File: src/rtl/serial_subtractor_ctrl.sv
// Bit-serial subtractor: one shared full-subtractor cell computes A - B - borrow_in
// LSB first, one bit per clock, with a registered borrow chain and a done pulse.
module serial_subtractor_ctrl #(
  parameter int WIDTH = 8
) (
  input  logic             clk,
  input  logic             rst_n,
  input  logic             i_start,
  input  logic [WIDTH-1:0] i_a,
  input  logic [WIDTH-1:0] i_b,
  input  logic             i_borrow_in,
  output logic             o_busy,
  output logic             o_done,
  output logic [WIDTH-1:0] o_diff,
  output logic             o_borrow_out
);

  localparam int CW = $clog2(WIDTH + 1);
  localparam logic [CW-1:0] LAST_BIT = CW'(WIDTH - 1);

  typedef enum logic [1:0] {
    IDLE,
    RUN,
    DONE
  } state_t;

  state_t           r_state;
  logic [WIDTH-1:0] r_sa;
  logic [WIDTH-1:0] r_sb;
  logic [WIDTH-1:0] r_sd;
  logic             r_br;
  logic [CW-1:0]    r_cnt;
  logic [WIDTH-1:0] r_diff;
  logic             r_borrowOut;

  logic             w_x;
  logic             w_y;
  logic             w_d;
  logic             w_bo;
  logic [WIDTH-1:0] w_sdNext;

  // The shared cell works on the low bits; the new difference bit enters at the MSB
  // so that after WIDTH shifts the result register holds the word in natural order.
  always_comb begin
    w_x      = r_sa[0];
    w_y      = r_sb[0];
    w_d      = w_x ^ w_y ^ r_br;
    w_bo     = (~w_x & w_y) | (~(w_x ^ w_y) & r_br);
    w_sdNext = r_sd >> 1;
    w_sdNext[WIDTH-1] = w_d;
  end

  always_ff @(posedge clk or negedge rst_n) begin
    if (!rst_n) begin
      r_state     <= IDLE;
      r_sa        <= '0;
      r_sb        <= '0;
      r_sd        <= '0;
      r_br        <= 1'b0;
      r_cnt       <= '0;
      r_diff      <= '0;
      r_borrowOut <= 1'b0;
    end else begin
      case (r_state)
        IDLE: begin
          if (i_start) begin
            r_sa    <= i_a;
            r_sb    <= i_b;
            r_br    <= i_borrow_in;
            r_cnt   <= '0;
            r_state <= RUN;
          end
        end
        RUN: begin
          r_sd  <= w_sdNext;
          r_sa  <= r_sa >> 1;
          r_sb  <= r_sb >> 1;
          r_br  <= w_bo;
          r_cnt <= r_cnt + CW'(1);
          // Publish directly from the next-value path so the result lands on the last RUN edge.
          if (r_cnt == LAST_BIT) begin
            r_diff      <= w_sdNext;
            r_borrowOut <= w_bo;
            r_state     <= DONE;
          end
        end
        DONE: begin
          r_state <= IDLE;
        end
        default: begin
          r_state <= IDLE;
        end
      endcase
    end
  end

  assign o_busy       = (r_state == RUN);
  assign o_done       = (r_state == DONE);
  assign o_diff       = r_diff;
  assign o_borrow_out = r_borrowOut;

endmodule

File: config.mk
export PLATFORM = asap7
export DESIGN_NAME = serial_subtractor_ctrl
export DESIGN_NICKNAME = d
export VERILOG_FILES = /design/src/rtl/serial_subtractor_ctrl.sv
export SDC_FILE = /design/constraint.sdc
export NUM_CORES = 1
export LEC_CHECK = 0
export ABC_CLOCK_PERIOD_IN_PS = 480
export BUFFER_PORTS_ARGS = -buffer_cell BUFx2_ASAP7_75t_R
export CAP_MARGIN = 20
export CORE_MARGIN = 1.5
export CORE_UTILIZATION = 35
export CORNER = BC
export DETAILED_ROUTE_END_ITERATION = 8
export HOLD_SLACK_MARGIN = 5.0
export PLACE_DENSITY = 0.6
export REMOVE_ABC_BUFFERS = 1
export SLEW_MARGIN = 10
export SYNTH_ARGS = -nofsm -noshare
export SYNTH_HDL_FRONTEND = slang
export SYNTH_SLANG_ARGS = --single-unit
File: constraint.sdc
# times in ps, capacitances in fF
create_clock -name clk -period 480 [get_ports clk]
set_input_delay 96 -clock clk [delete_from_list [all_inputs] [get_ports clk]]
set_output_delay 96 -clock clk [all_outputs]
set_load 1 [all_outputs]
## After elaboration in Yosys (flattened, before gate mapping)

Cells that the tools add are included.

- ROM bits: 0
- Input bits: 20
- Logic and storage cells: 37
- Output and inout port bits: 11
- Memories: 0
- Bits in registers: 40
- Bits in writable memories: 0
- Bits in latches: 0

- Reductions and logical operators: 5
- Magnitude comparators: 0
- Add/sub/neg operators: 1
- Mux-type cells: 11
- Shift-type cells: 0
- Equal/unequal tests: 5
- Div/mod/pow operators: 0
- $mul: 0
- Bitwise operators: 7

Operator list:

| cell | count |
|---|---|
| case mux 8 bit (2 select lines) | 2 |
| two-way mux 8 bit | 2 |
| case mux 4 bit (2 select lines) | 1 |
| AND reduction 2 bit | 3 |
| adder 4 x 1 -> 4 bit, second input constant | 1 |
| == test 4 x 3 -> 1 bit, second input constant | 1 |
| two-way mux 2 bit | 2 |
| two-way mux 4 bit | 1 |
| case mux 2 bit (2 select lines) | 1 |
| AND 1 bit | 2 |
| == test 2 x 1 -> 1 bit, second input constant | 1 |
| == test 2 bit, second input constant | 1 |
| zero test 2 bit | 1 |
| != test 2 x 1 -> 1 bit, second input constant | 1 |
| != test 2 bit, second input constant | 1 |
| NOT 1 bit | 2 |
| case mux 1 bit (2 select lines) | 1 |
| nonzero test 2 bit | 1 |
| bitwise XOR 1 bit | 2 |
| two-way mux 1 bit | 1 |
| OR 1 bit | 1 |

## Longest topological paths before layout

Gate-level depths: netlist of the first run.

- Depth after elaboration: 5
- Depth in mapped cells: 7
- Gate-level depth less buffers: 6

## Least setup slack after synthesis of the first run

No wires, ideal clock.

- Path type: reg-to-output
- Start: register r_state[0]
- End: output port o_busy
- Buffers on the path: 2
- Arrival: 116.2 ps
- Cell stages (with the launch flop): 6
- Slack: 267.8 ps
- Required time: 384.0 ps
- Cells stage by stage: DFFASRHQNx1 > BUFx6f > INVx4 > NAND2x2 > INVx4 > BUFx6f

- Cells in the longest elaborated chain, start to end: 1

Ends and longest elaborated chain:

| item | RTL line | text |
|---|---|---|
| start, declared | 27 | `state_t r_state;` |
| start signal, assigned | 55 | `r_state <= IDLE;` |
| start signal, assigned | 71 | `r_state <= RUN;` |
| start signal, assigned | 84 | `r_state <= DONE;` |
| == test 2 x 1 -> 1 bit | 97 | `assign o_busy = (r_state == RUN);` |
| end, declared | 12 | `output logic o_busy,` |

Every way passes these cells.

## Worst setup path after layout of the first run

Same ends and word-level chain as after synthesis.

==> key figures, run 1 <==
Global routing
  • Global route overflow: 0
  • GRT Util Overall: 0.0423
  • Vias in the first global route: roughly 1,800
  • First-pass GRT wire length: approximately 800 um
  • Largest net degree at the start of global routing: 40

Yosys
  • Yosys cell types: 27
  • Most used DFF post-synth: DFFASRHQNx1
  • Mapped Cells: roughly 190
  • Syn_area_per_cell: roughly 0.15 sq um
  • Netlist Area Pre-Place: 28.7 sq um
  • Synth top area share: 0.516
  • Area leader, netlist: DFFASRHQNx1
  • Share of the yosys chip area belonging to registers: 0.516
  • Synth area leaders: DFFASRHQNx1 52%, AOI21x1 9.0%, OA211x2 6.5%
  • Synth Warn #: 1
  • Asr flop ratio synth: 1.00
  • Synthesized flop and latch total: 39

Setup path
  • Crit Path Max Fanout: 20
  • Slowest cell on the critical path: DFFASRHQNx1
  • Worst Setup Start Kind: register
  • Max incr delay on CP: 91 ps
  • Endpoint class of the critical path: output pin
  • Crit path cell chain: INVx4, NAND2x2, INVx4, BUFx2
  • Req. time, crit path: roughly 380 ps
  • CP Class: register to output pin
  • Most frequent cell on the critical path: INVx4
  • Arrival @ worst endpoint: between 200 and 250 ps

Floorplan
  • Ports: 31
  • Starting Density: 0.357
  • Die height: around 12 um
  • Die area: 145 sq um
  • Std cell rows: 33
  • Core area: about 80 sq um
  • Die width: 12.0 um

Timing
  • Skew final: 3.32 ps
  • Worst-margin pin slew: approximately 140 ps
  • Slew headroom: 0.576
  • Setup TNS: 0 ps
  • RSZ-0062 raised after global routing: no
  • Final hold vios: 0
  • F_max: a little under 3000 MHz
  • Hold Worst Slack: roughly 39 ps
  • Final Max Slew Viols: 0
  • Final period util: 0.698
  • Min Tclk post-route: around 340 ps
  • Setup-failing EPs final: 0

Detailed routing
  • Initial DRC count: 33
  • DR pass1 iterations: 3
  • Via density: roughly 5.7
  • DRC: 0
  • M3 routed WL: roughly 230 um
  • M2 wire length: 191 um
  • Max layer used: M5
  • DR vias: ~1,900
  • Wirelength per Cell: around 1.5 um
  • ANT nets after route: 0
  • Final WL: roughly 480 um
  • DR WL M4: roughly 27 um

Clock network
  • CTS tree: built
  • Cts bufs inserted: 5
  • Root buf cell: BUFx2
  • Setup bufs post-CTS: 0
  • CTS Buffer Depth: 2
  • Clk sinks: 39
  • Clk Latency, worst-skew pair: 38 ps
  • H-Tree Depth: 2
  • Clock slew at reported path FFs: around 25 ps
  • Post-CTS Resized: 0
  • Post-CTS Hold Buffers: 0

Power and ir drop
  • Lkg Pwr: ~15 nW
  • Peak VDD IR: slightly above 3 mV
  • Pwr Density: around 19,000 nW/um^2

Outcome
  • Status: completed

Placement
  • Port bufs: 30
  • Final GP Congestion: approximately 0.5
  • Post-DP HPWL: approximately 350 um

Layout
  • ANT cells: 0
  • # nets final: 277
  • Finished Core Util: 0.424
  • Area grow syn2layout: 18.9%
  • Fraction of layout instances using a drive strength above 1: 0.300

Min path
  • Worst Hold Class: register to register

Flow run
  • Max-Cap Viols: 0
-- registers in the layout, indices dropped and copies added, names as in the netlist --
| register | count |
|---|---|
| r_br | 1 |
| o_diff | 8 |
| r_sa | 8 |
| r_cnt | 4 |
| o_borrow_out | 1 |
| r_sd | 7 |
| r_state | 2 |
| r_sb | 8 |
-- layout by cell type (no fill, tap or decap) --
| cell type | count |
|---|---|
| AND3x1 | 10 |
| TIEHIx1 | 39 |
| AND2x2 | 3 |
| OA21x2 | 12 |
| BUFx8 | 2 |
| NOR2x1 | 4 |
| INVx8 | 1 |
| AOI21x1 | 22 |
| FAx1 | 1 |
| OR2x6 | 1 |
| OAI21x1 | 1 |
| DFFASRHQNx1 | 39 |
| AO21x2 | 1 |
| OR3x1 | 17 |
| AO22x1 | 1 |
| OA211x2 | 16 |
| NAND2x2 | 1 |
| INVx3 | 1 |
| INVx4 | 2 |
| BUFx2 | 36 |
| AO221x2 | 1 |
| INVx1 | 32 |
| AO21x1 | 5 |
| NAND2x1 | 9 |
-- cell type report --
cell class                      count  area (sq um)
Clock buffer                        8         0.787
Fill cell                         425          46.3
Inverter                           36          1.79
Multi-Input combinational cell    105          10.9
Sequential cell                    39          14.8
Tap cell                           66          1.92
Tie cell                           39          1.71
Timing Repair Buffer               30          2.19
-- metal layers --
metal  vias up  GRT usage
M6           0          0
M4          26     0.0146
M2        1033     0.0929
M3          77     0.0791
M5           0     0.0209
M7           -          0
M1         719          -
-- through the flow --
| step | cell area (sq um) | setup WS (ps) | std cells | power (mW) |
|---|---|---|---|---|
| finish | 34.1 | 145 | 323 | 0.631 |
| CTS | 34.1 | 149 | 323 | 0.636 |
| global route | 34.1 | 138 | 323 | 0.657 |
| floorplan | 29.2 | 235 | 219 | 0.513 |
| detailed placement | 33.3 | 196 | 315 | 0.564 |
| global placement | 33.3 | 196 | 315 | 0.561 |
-- final timing paths --
path                                   to       start  slack, ps  depth (start not counted)
max in group asynchronous         r_sa[2]       rst_n        376                          1
worst min-delay path              r_sa[5]     r_sa[5]         39                          1
worst min register to register    r_sa[5]     r_sa[5]         39                          1
min in group asynchronous       o_diff[3]       rst_n         76                          1
worst max register to register   r_cnt[3]  r_state[0]        242                          3
worst max-delay path               o_busy  r_state[0]        145                          4
-- worst max-delay path: cells and delay by family, from the launching register on --
kind                   cells  cell delay [ps]
AND/OR/NAND/NOR            1               31
flip-flops                 1               91
buffers and inverters      3               67
-- logic make-up (layout without fill, tap and decap cells) --
kind of cell    Yosys count  after routing  synth area share
compound gates           59             59             0.230
buf+inv                  46             74             0.103
simple gates             45             45             0.142
flops                    39             39             0.516
fa+ha+maj                 1              1           0.00712
other cells               1             39           0.00153
-- cell usage after synthesis (2+ instances only) --
cell type	instances
DFFASRHQNx1	39
INVx1	32
AOI21x1	22
OR3x1	17
OA211x2	16
OA21x2	12
AND3x1	10
NAND2x1	9
AO21x1	5
NOR2x1	4
AND2x2	3
BUFx2	3
BUFx3	3
BUFx6f	2
INVx4	2
-- report_power, final --
| part | internal, mW | total [mW] | switching (mW) |
|---|---|---|---|
| clock network | 0.0354 | 0.0739 | 0.0385 |
| logic | 0.154 | 0.292 | 0.138 |
| registers | 0.210 | 0.265 | 0.0557 |
Power figures use the tool's default switching activity.
==> run 2, diff against run 1 <==
--- a/config.mk
+++ b/config.mk
@@ -5,7 +5,7 @@
 export SDC_FILE = /design/constraint.sdc
 export NUM_CORES = 1
 export LEC_CHECK = 0
-export ABC_CLOCK_PERIOD_IN_PS = 480
+export ABC_CLOCK_PERIOD_IN_PS = 310
 export BUFFER_PORTS_ARGS = -buffer_cell BUFx2_ASAP7_75t_R
 export CAP_MARGIN = 20
 export CORE_MARGIN = 1.5
==> constraint.sdc (replaced) <==
# times in ps, capacitances in fF
create_clock -name clk -period 310 [get_ports clk]
set_input_delay 62 -clock clk [delete_from_list [all_inputs] [get_ports clk]]
set_output_delay 62 -clock clk [all_outputs]
set_load 1 [all_outputs]
==> run 2 against run 1 <==
Against the previous run:
- final cell count grew 0.31%
- highest routed layer unchanged
- via count shrank 0.22%
- largest cell class unchanged
- clock power is 100% higher
- total power up 61%
- final area grew 1.1%
- wire length fell by 0.42%
- core utilization increased by 0.45 points
==> key figures, run 2 (synthesis gave the netlist of run 1 again) <==
Clock network
  • Setup bufs post-CTS: 0 (unchanged)
  • Clk sinks: 39 (unchanged)
  • Clock slew at reported path FFs: 26 ps (was 25 ps)
  • Cts bufs inserted: 5 (unchanged)
  • Clk Latency, worst-skew pair: 39 ps (was 38 ps)
  • CTS tree: built (unchanged)
  • H-Tree Depth: 2 (unchanged)
  • Root buf cell: BUFx2 (unchanged)
  • Post-CTS Resized: 0 (unchanged)
  • CTS Buffer Depth: 2 (unchanged)
  • Post-CTS Hold Buffers: 0 (unchanged)

Setup path
  • Req. time, crit path: 248 ps (was 384 ps)
  • CP Class: register to output pin (unchanged)
  • Endpoint class of the critical path: output pin (unchanged)
  • Crit Path Max Fanout: 19 (was 20)
  • Worst Setup Start Kind: register (unchanged)
  • Arrival @ worst endpoint: 214 ps (was 239 ps)

Global routing
  • Global route overflow: 0 (unchanged)
  • GRT Util Overall: 0.0419 (was 0.0423)
  • First-pass GRT wire length: 811 um (was 812 um)
  • Largest net degree at the start of global routing: 40 (unchanged)
  • Vias in the first global route: 1,786 (was 1,753)

Power and ir drop
  • Flop pwr share: 0.396 (was 0.420)
  • Switching Share: 0.357 (was 0.367)
  • Pwr Density: 29,400 nW/um^2 (was 18,500 nW/um^2)
  • Logic pwr share: 0.456 (was 0.463)
  • Share of total power in the clock network: 0.148 (was 0.117)
  • Peak VDD IR: 5.07 mV (was 3.11 mV)
  • Int Pwr: 651 uW (was 399 uW)
  • P_sw: 362 uW (was 232 uW)
  • Lkg Pwr: 15.4 nW (was 14.9 nW)

Floorplan
  • Std cell rows: 33 (unchanged)
  • Ports: 31 (unchanged)
  • Die height: 12.0 um (unchanged)
  • Die width: 12.0 um (unchanged)
  • Starting Density: 0.357 (unchanged)
  • Core area: 80.4 sq um (unchanged)
  • Die area: 145 sq um (unchanged)

Detailed routing
  • Initial DRC count: 20 (was 33)
  • Max layer used: M5 (unchanged)
  • DRC: 0 (unchanged)
  • DR pass1 iterations: 2 (was 3)
  • Via density: 5.71 (was 5.74)
  • Wirelength per Cell: 1.48 um (was 1.49 um)
  • M2 wire length: 192 um (was 191 um)
  • DR WL M4: 25 um (was 27 um)
  • Final WL: 479 um (was 481 um)
  • DR vias: 1,851 (was 1,855)
  • M3 routed WL: 229 um (was 232 um)
  • ANT nets after route: 0 (unchanged)

Layout
  • Area grow syn2layout: 20.1% (was 18.9%)
  • Footprint of the multi-input gates: 10.9 sq um (unchanged)
  • ANT cells: 0 (unchanged)
  • Fraction of layout instances using a drive strength above 1: 0.302 (was 0.300)
  • Most frequent cells in the layout: 39 x DFFASRHQNx1, 39 x TIEHIx1, 35 x BUFx2 (was 39 x DFFASRHQNx1, 39 x TIEHIx1, 36 x BUFx2)
  • Final Cell Area: 34.4 sq um (was 34.1 sq um)
  • Register Area: 14.8 sq um (unchanged)
  • # nets final: 278 (was 277)
  • Fill cell count: 464 (was 425)

Timing
  • Min Tclk post-route: between 200 and 300 ps
  • Setup TNS: 0 ps (unchanged)
  • Slew headroom: 0.579 (was 0.576)
  • Worst-margin pin slew: 135 ps (was 136 ps)
  • F_max: approximately 3600 MHz
  • Final hold vios: 0 (unchanged)
  • Skew final: 3.58 ps (was 3.32 ps)
  • Setup-failing EPs final: 0 (unchanged)
  • RSZ-0062 raised after global routing: no (unchanged)
  • Final period util: 0.890
  • Hold Worst Slack: 38.8 ps (was 38.6 ps)
  • Final Max Slew Viols: 0 (unchanged)

Placement
  • Post-DP HPWL: 339 um (was 345 um)
  • Port bufs: 30 (unchanged)
  • Post-DP Area: 33.4 sq um (was 33.3 sq um)
  • Final GP Congestion: 0.496 (was 0.493)

Flow run
  • Max-Cap Viols: 0 (unchanged)

Outcome
  • Status: completed (unchanged)

Min path
  • Worst Hold Class: register to register (unchanged)
run 2: critical path, stage by stage, from the launching register on:
cell and delay [ps]:
DFFASRHQNx1 84, NAND2x2 41, INVx4 20, BUFx2 23
run 2: stage by stage:
stage               worst slack [ps]   util  std cells  power (mW)
floorplan                       96.9      -        219       0.795
detailed placement              83.2  0.415        316       0.875
CTS                             35.1  0.429        324        1.02
global route                    26.1  0.429        324        1.05
global placement                84.1  0.415        316       0.870
finish                          34.0  0.429        324        1.01
run 2: metal layers:
metal	GRT usage	vias to the layer above
M1	-	721
M2	0.0915	1043
M3	0.0802	59
M4	0.0127	28
M5	0.0209	0
M6	0	0
M7	0	-
run 2: worst paths after layout:
| check | start | endpoint | slack (ps) | cells past startpoint |
|---|---|---|---|---|
| worst max-delay path | r_state[1] | o_busy | 34 | 3 |
| worst min-delay path | r_sa[5] | r_sa[5] | 39 | 1 |
| worst max register to register | r_state[1] | r_sa[4] | 101 | 4 |
| worst min register to register | r_sa[5] | r_sa[5] | 39 | 1 |
| max in group asynchronous | rst_n | r_sb[4] | 243 | 1 |
| min in group asynchronous | rst_n | o_diff[3] | 42 | 1 |
run 2: area by class of cell:
type | count | area share
inverters | 36 | 0.0521
flip-flops and latches | 39 | 0.429
repair buffers | 31 | 0.0660
tie cells | 39 | 0.0495
multi-input cells | 105 | 0.316
well taps | 66 | 0.0559
clock buffers | 8 | 0.0309
run 2: power groups by stage:
stage	Clock (mW)	Combinational (mW)	Sequential, mW
global placement	0	0.462	0.408
CTS	0.153	0.466	0.403
floorplan	0	0.388	0.407
global route	0.158	0.489	0.408
finish	0.150	0.462	0.402
detailed placement	0	0.465	0.409
==> run 3, diff against run 2 <==
--- a/config.mk
+++ b/config.mk
@@ -7,13 +7,13 @@
 export LEC_CHECK = 0
 export ABC_CLOCK_PERIOD_IN_PS = 310
 export BUFFER_PORTS_ARGS = -buffer_cell BUFx2_ASAP7_75t_R
-export CAP_MARGIN = 20
 export CORE_MARGIN = 1.5
 export CORE_UTILIZATION = 35
 export CORNER = BC
 export DETAILED_ROUTE_END_ITERATION = 8
 export HOLD_SLACK_MARGIN = 5.0
 export PLACE_DENSITY = 0.6
+export RECOVER_POWER = 25
 export REMOVE_ABC_BUFFERS = 1
 export SLEW_MARGIN = 10
 export SYNTH_ARGS = -nofsm -noshare
==> constraint.sdc (replaced) <==
# times in ps, capacitances in fF
create_clock -name clk -period 310 [get_ports clk]
set_input_delay 46.5 -clock clk [delete_from_list [all_inputs] [get_ports clk]]
set_output_delay 46.5 -clock clk [all_outputs]
set_load 1 [all_outputs]
==> run 3 against run 2 <==
Against the previous run:
- clock skew is essentially flat
- via count grew 0.43%
- final area shrank 0.93%
- sequential power is essentially flat
- core utilization shrank 0.40 points
- critical path depth is the same
- global-route usage is essentially flat
- wire length grew 2.1%
- die area is the same
- total power shrank 3.6%
- sequential share of layout area grew 0.40 points
- largest power group unchanged
==> key figures, run 3 (synthesis gave the netlist of run 1 again) <==
Clock network
  • Cts bufs inserted: 5 (unchanged)
  • Setup bufs post-CTS: 0 (unchanged)
  • Root buf cell: BUFx2 (unchanged)
  • Clock slew at reported path FFs: 26 ps (about the same)
  • Clk sinks: 39 (unchanged)
  • Clk Latency, worst-skew pair: 39 ps (about the same)
  • CTS Buffer Depth: 2 (unchanged)
  • H-Tree Depth: 2 (unchanged)
  • Post-CTS Resized: 0 (unchanged)
  • Post-CTS Hold Buffers: 0 (unchanged)
  • CTS tree: built (unchanged)

Timing
  • Setup-failing EPs final: 0 (unchanged)
  • F_max: 3880 MHz (was 3620 MHz)
  • Worst-margin pin slew: 134 ps (was 135 ps)
  • Final hold vios: 0 (unchanged)
  • Slew headroom: 0.581 (was 0.579)
  • Min Tclk post-route: 258 ps (was 276 ps)
  • Final Max Slew Viols: 0 (unchanged)
  • Skew final: 3.59 ps (was 3.58 ps)
  • Final period util: 0.831 (was 0.890)
  • RSZ-0062 raised after global routing: no (unchanged)
  • Setup TNS: 0 ps (unchanged)

Power and ir drop
  • Pwr Density: 28,600 nW/um^2 (was 29,400 nW/um^2)
  • Peak VDD IR: 5.04 mV (was 5.07 mV)
  • Lkg Pwr: 15.0 nW (was 15.4 nW)

Layout
  • Area grow syn2layout: 19.0% (was 20.1%)
  • ANT cells: 0 (unchanged)
  • Most frequent cells in the layout: 39 x DFFASRHQNx1, 39 x TIEHIx1, 37 x BUFx2 (was 39 x DFFASRHQNx1, 39 x TIEHIx1, 35 x BUFx2)
  • Layout Cells excl Fill: 324 (unchanged)
  • Fraction of layout instances using a drive strength above 1: 0.302 (unchanged)
  • # nets final: 278 (unchanged)

Detailed routing
  • DR WL M4: 25 um (unchanged)
  • DR vias: 1,859 (was 1,851)
  • DRC: 0 (unchanged)
  • M2 wire length: 196 um (was 192 um)
  • ANT nets after route: 0 (unchanged)
  • Wirelength per Cell: 1.51 um (was 1.48 um)
  • M3 routed WL: 242 um (was 229 um)
  • Initial DRC count: 32 (was 20)
  • DR pass1 iterations: 3 (was 2)
  • Via density: 5.74 (was 5.71)
  • Final WL: 489 um (was 479 um)

Floorplan
  • Die width: 12.0 um (unchanged)
  • Ports: 31 (unchanged)
  • Die area: 145 sq um (unchanged)
  • Starting Density: 0.357 (unchanged)
  • Die height: 12.0 um (unchanged)
  • Std cell rows: 33 (unchanged)
  • Core area: 80.4 sq um (unchanged)

Setup path
  • Worst reg2reg path depth: 5 (was 4)
  • Req. time, crit path: 264 ps (was 248 ps)
  • Endpoint class of the critical path: output pin (unchanged)
  • Worst Setup Start Kind: register (unchanged)
  • CP Class: register to output pin (unchanged)
  • Arrival @ worst endpoint: 211 ps (was 214 ps)
  • Crit Path Max Fanout: 19 (unchanged)

Placement
  • Final GP Congestion: 0.500 (was 0.496)
  • DP Cell Count: 316 (unchanged)
  • Post-DP HPWL: 342 um (was 339 um)
  • Port bufs: 30 (unchanged)

Global routing
  • Global route overflow: 0 (unchanged)
  • First-pass GRT wire length: 811 um (unchanged)
  • Largest net degree at the start of global routing: 40 (unchanged)
  • Vias in the first global route: 1,753 (was 1,786)
  • GRT Util Overall: 0.0422 (was 0.0419)

Outcome
  • Status: completed (unchanged)

Min path
  • Worst Hold Class: input port to asynchronous set/reset pin (was register to register)

Flow run
  • Max-Cap Viols: 0 (unchanged)
## run 3: cell count changes in the layout (fill, tap and decap cells not counted)
cell | before | now
BUFx12 | 3 | 1
BUFx2 | 35 | 37
## run 3: final cells by class
cell class / count / area [sq um]
inverters: 36 / 1.79
flip-flops and latches: 39 / 14.8
multi-input cells: 105 / 10.9
repair buffers: 31 / 2.27
fillers: 456 / 46.2
tie cells: 39 / 1.71
well taps: 66 / 1.92
clock buffers: 8 / 0.744
## run 3: power by group
group / leakage, nW / switching [mW] / internal [mW] / total (mW)
sequential: 4.58 / 0.0775 / 0.325 / 0.402
clock: 0.533 / 0.0610 / 0.0517 / 0.113
combinational: 9.87 / 0.223 / 0.240 / 0.463
## run 3: per-layer routing
metal | share of wire | vias up | track usage
M2 | 0.40 | 1045 | 0.0889
M3 | 0.49 | 65 | 0.0845
M5 | 0.049 | 0 | 0.0187
M1 | - | 721 | -
M6 | 0 | 0 | 0
M7 | 0 | - | 0
M4 | 0.051 | 28 | 0.0141
## run 3: worst max-delay path: stages (launching register included)
cell	delay (ps)
DFFASRHQNx1	84
NAND2x2	41
INVx4	21
BUFx2	22
## run 3: stage by stage
stage	worst slack (ps)	total power, mW	hold slack (ps)	instance area, sq um	util
floorplan	96.9	0.795	29.6	29.2	-
global placement	99.5	0.870	38.2	33.4	0.415
detailed placement	99.1	0.876	38.5	33.4	0.415
CTS	51.9	0.984	27.6	34.1	0.425
global route	43.8	1.02	26.1	34.1	0.425
finish	52.4	0.977	24.5	34.1	0.425
## run 3: path summary, 6_finish.rpt
path                       startpoint   endpoint  slack [ps]
setup / recovery           r_state[1]     o_busy          52
hold / removal                  rst_n  o_diff[3]          25
setup reg to reg           r_state[1]  o_diff[7]         102
hold reg to reg               r_sa[6]    r_sa[6]          39
max in group asynchronous       rst_n    r_sb[6]         254
min in group clk               i_b[1]    r_sb[1]          31
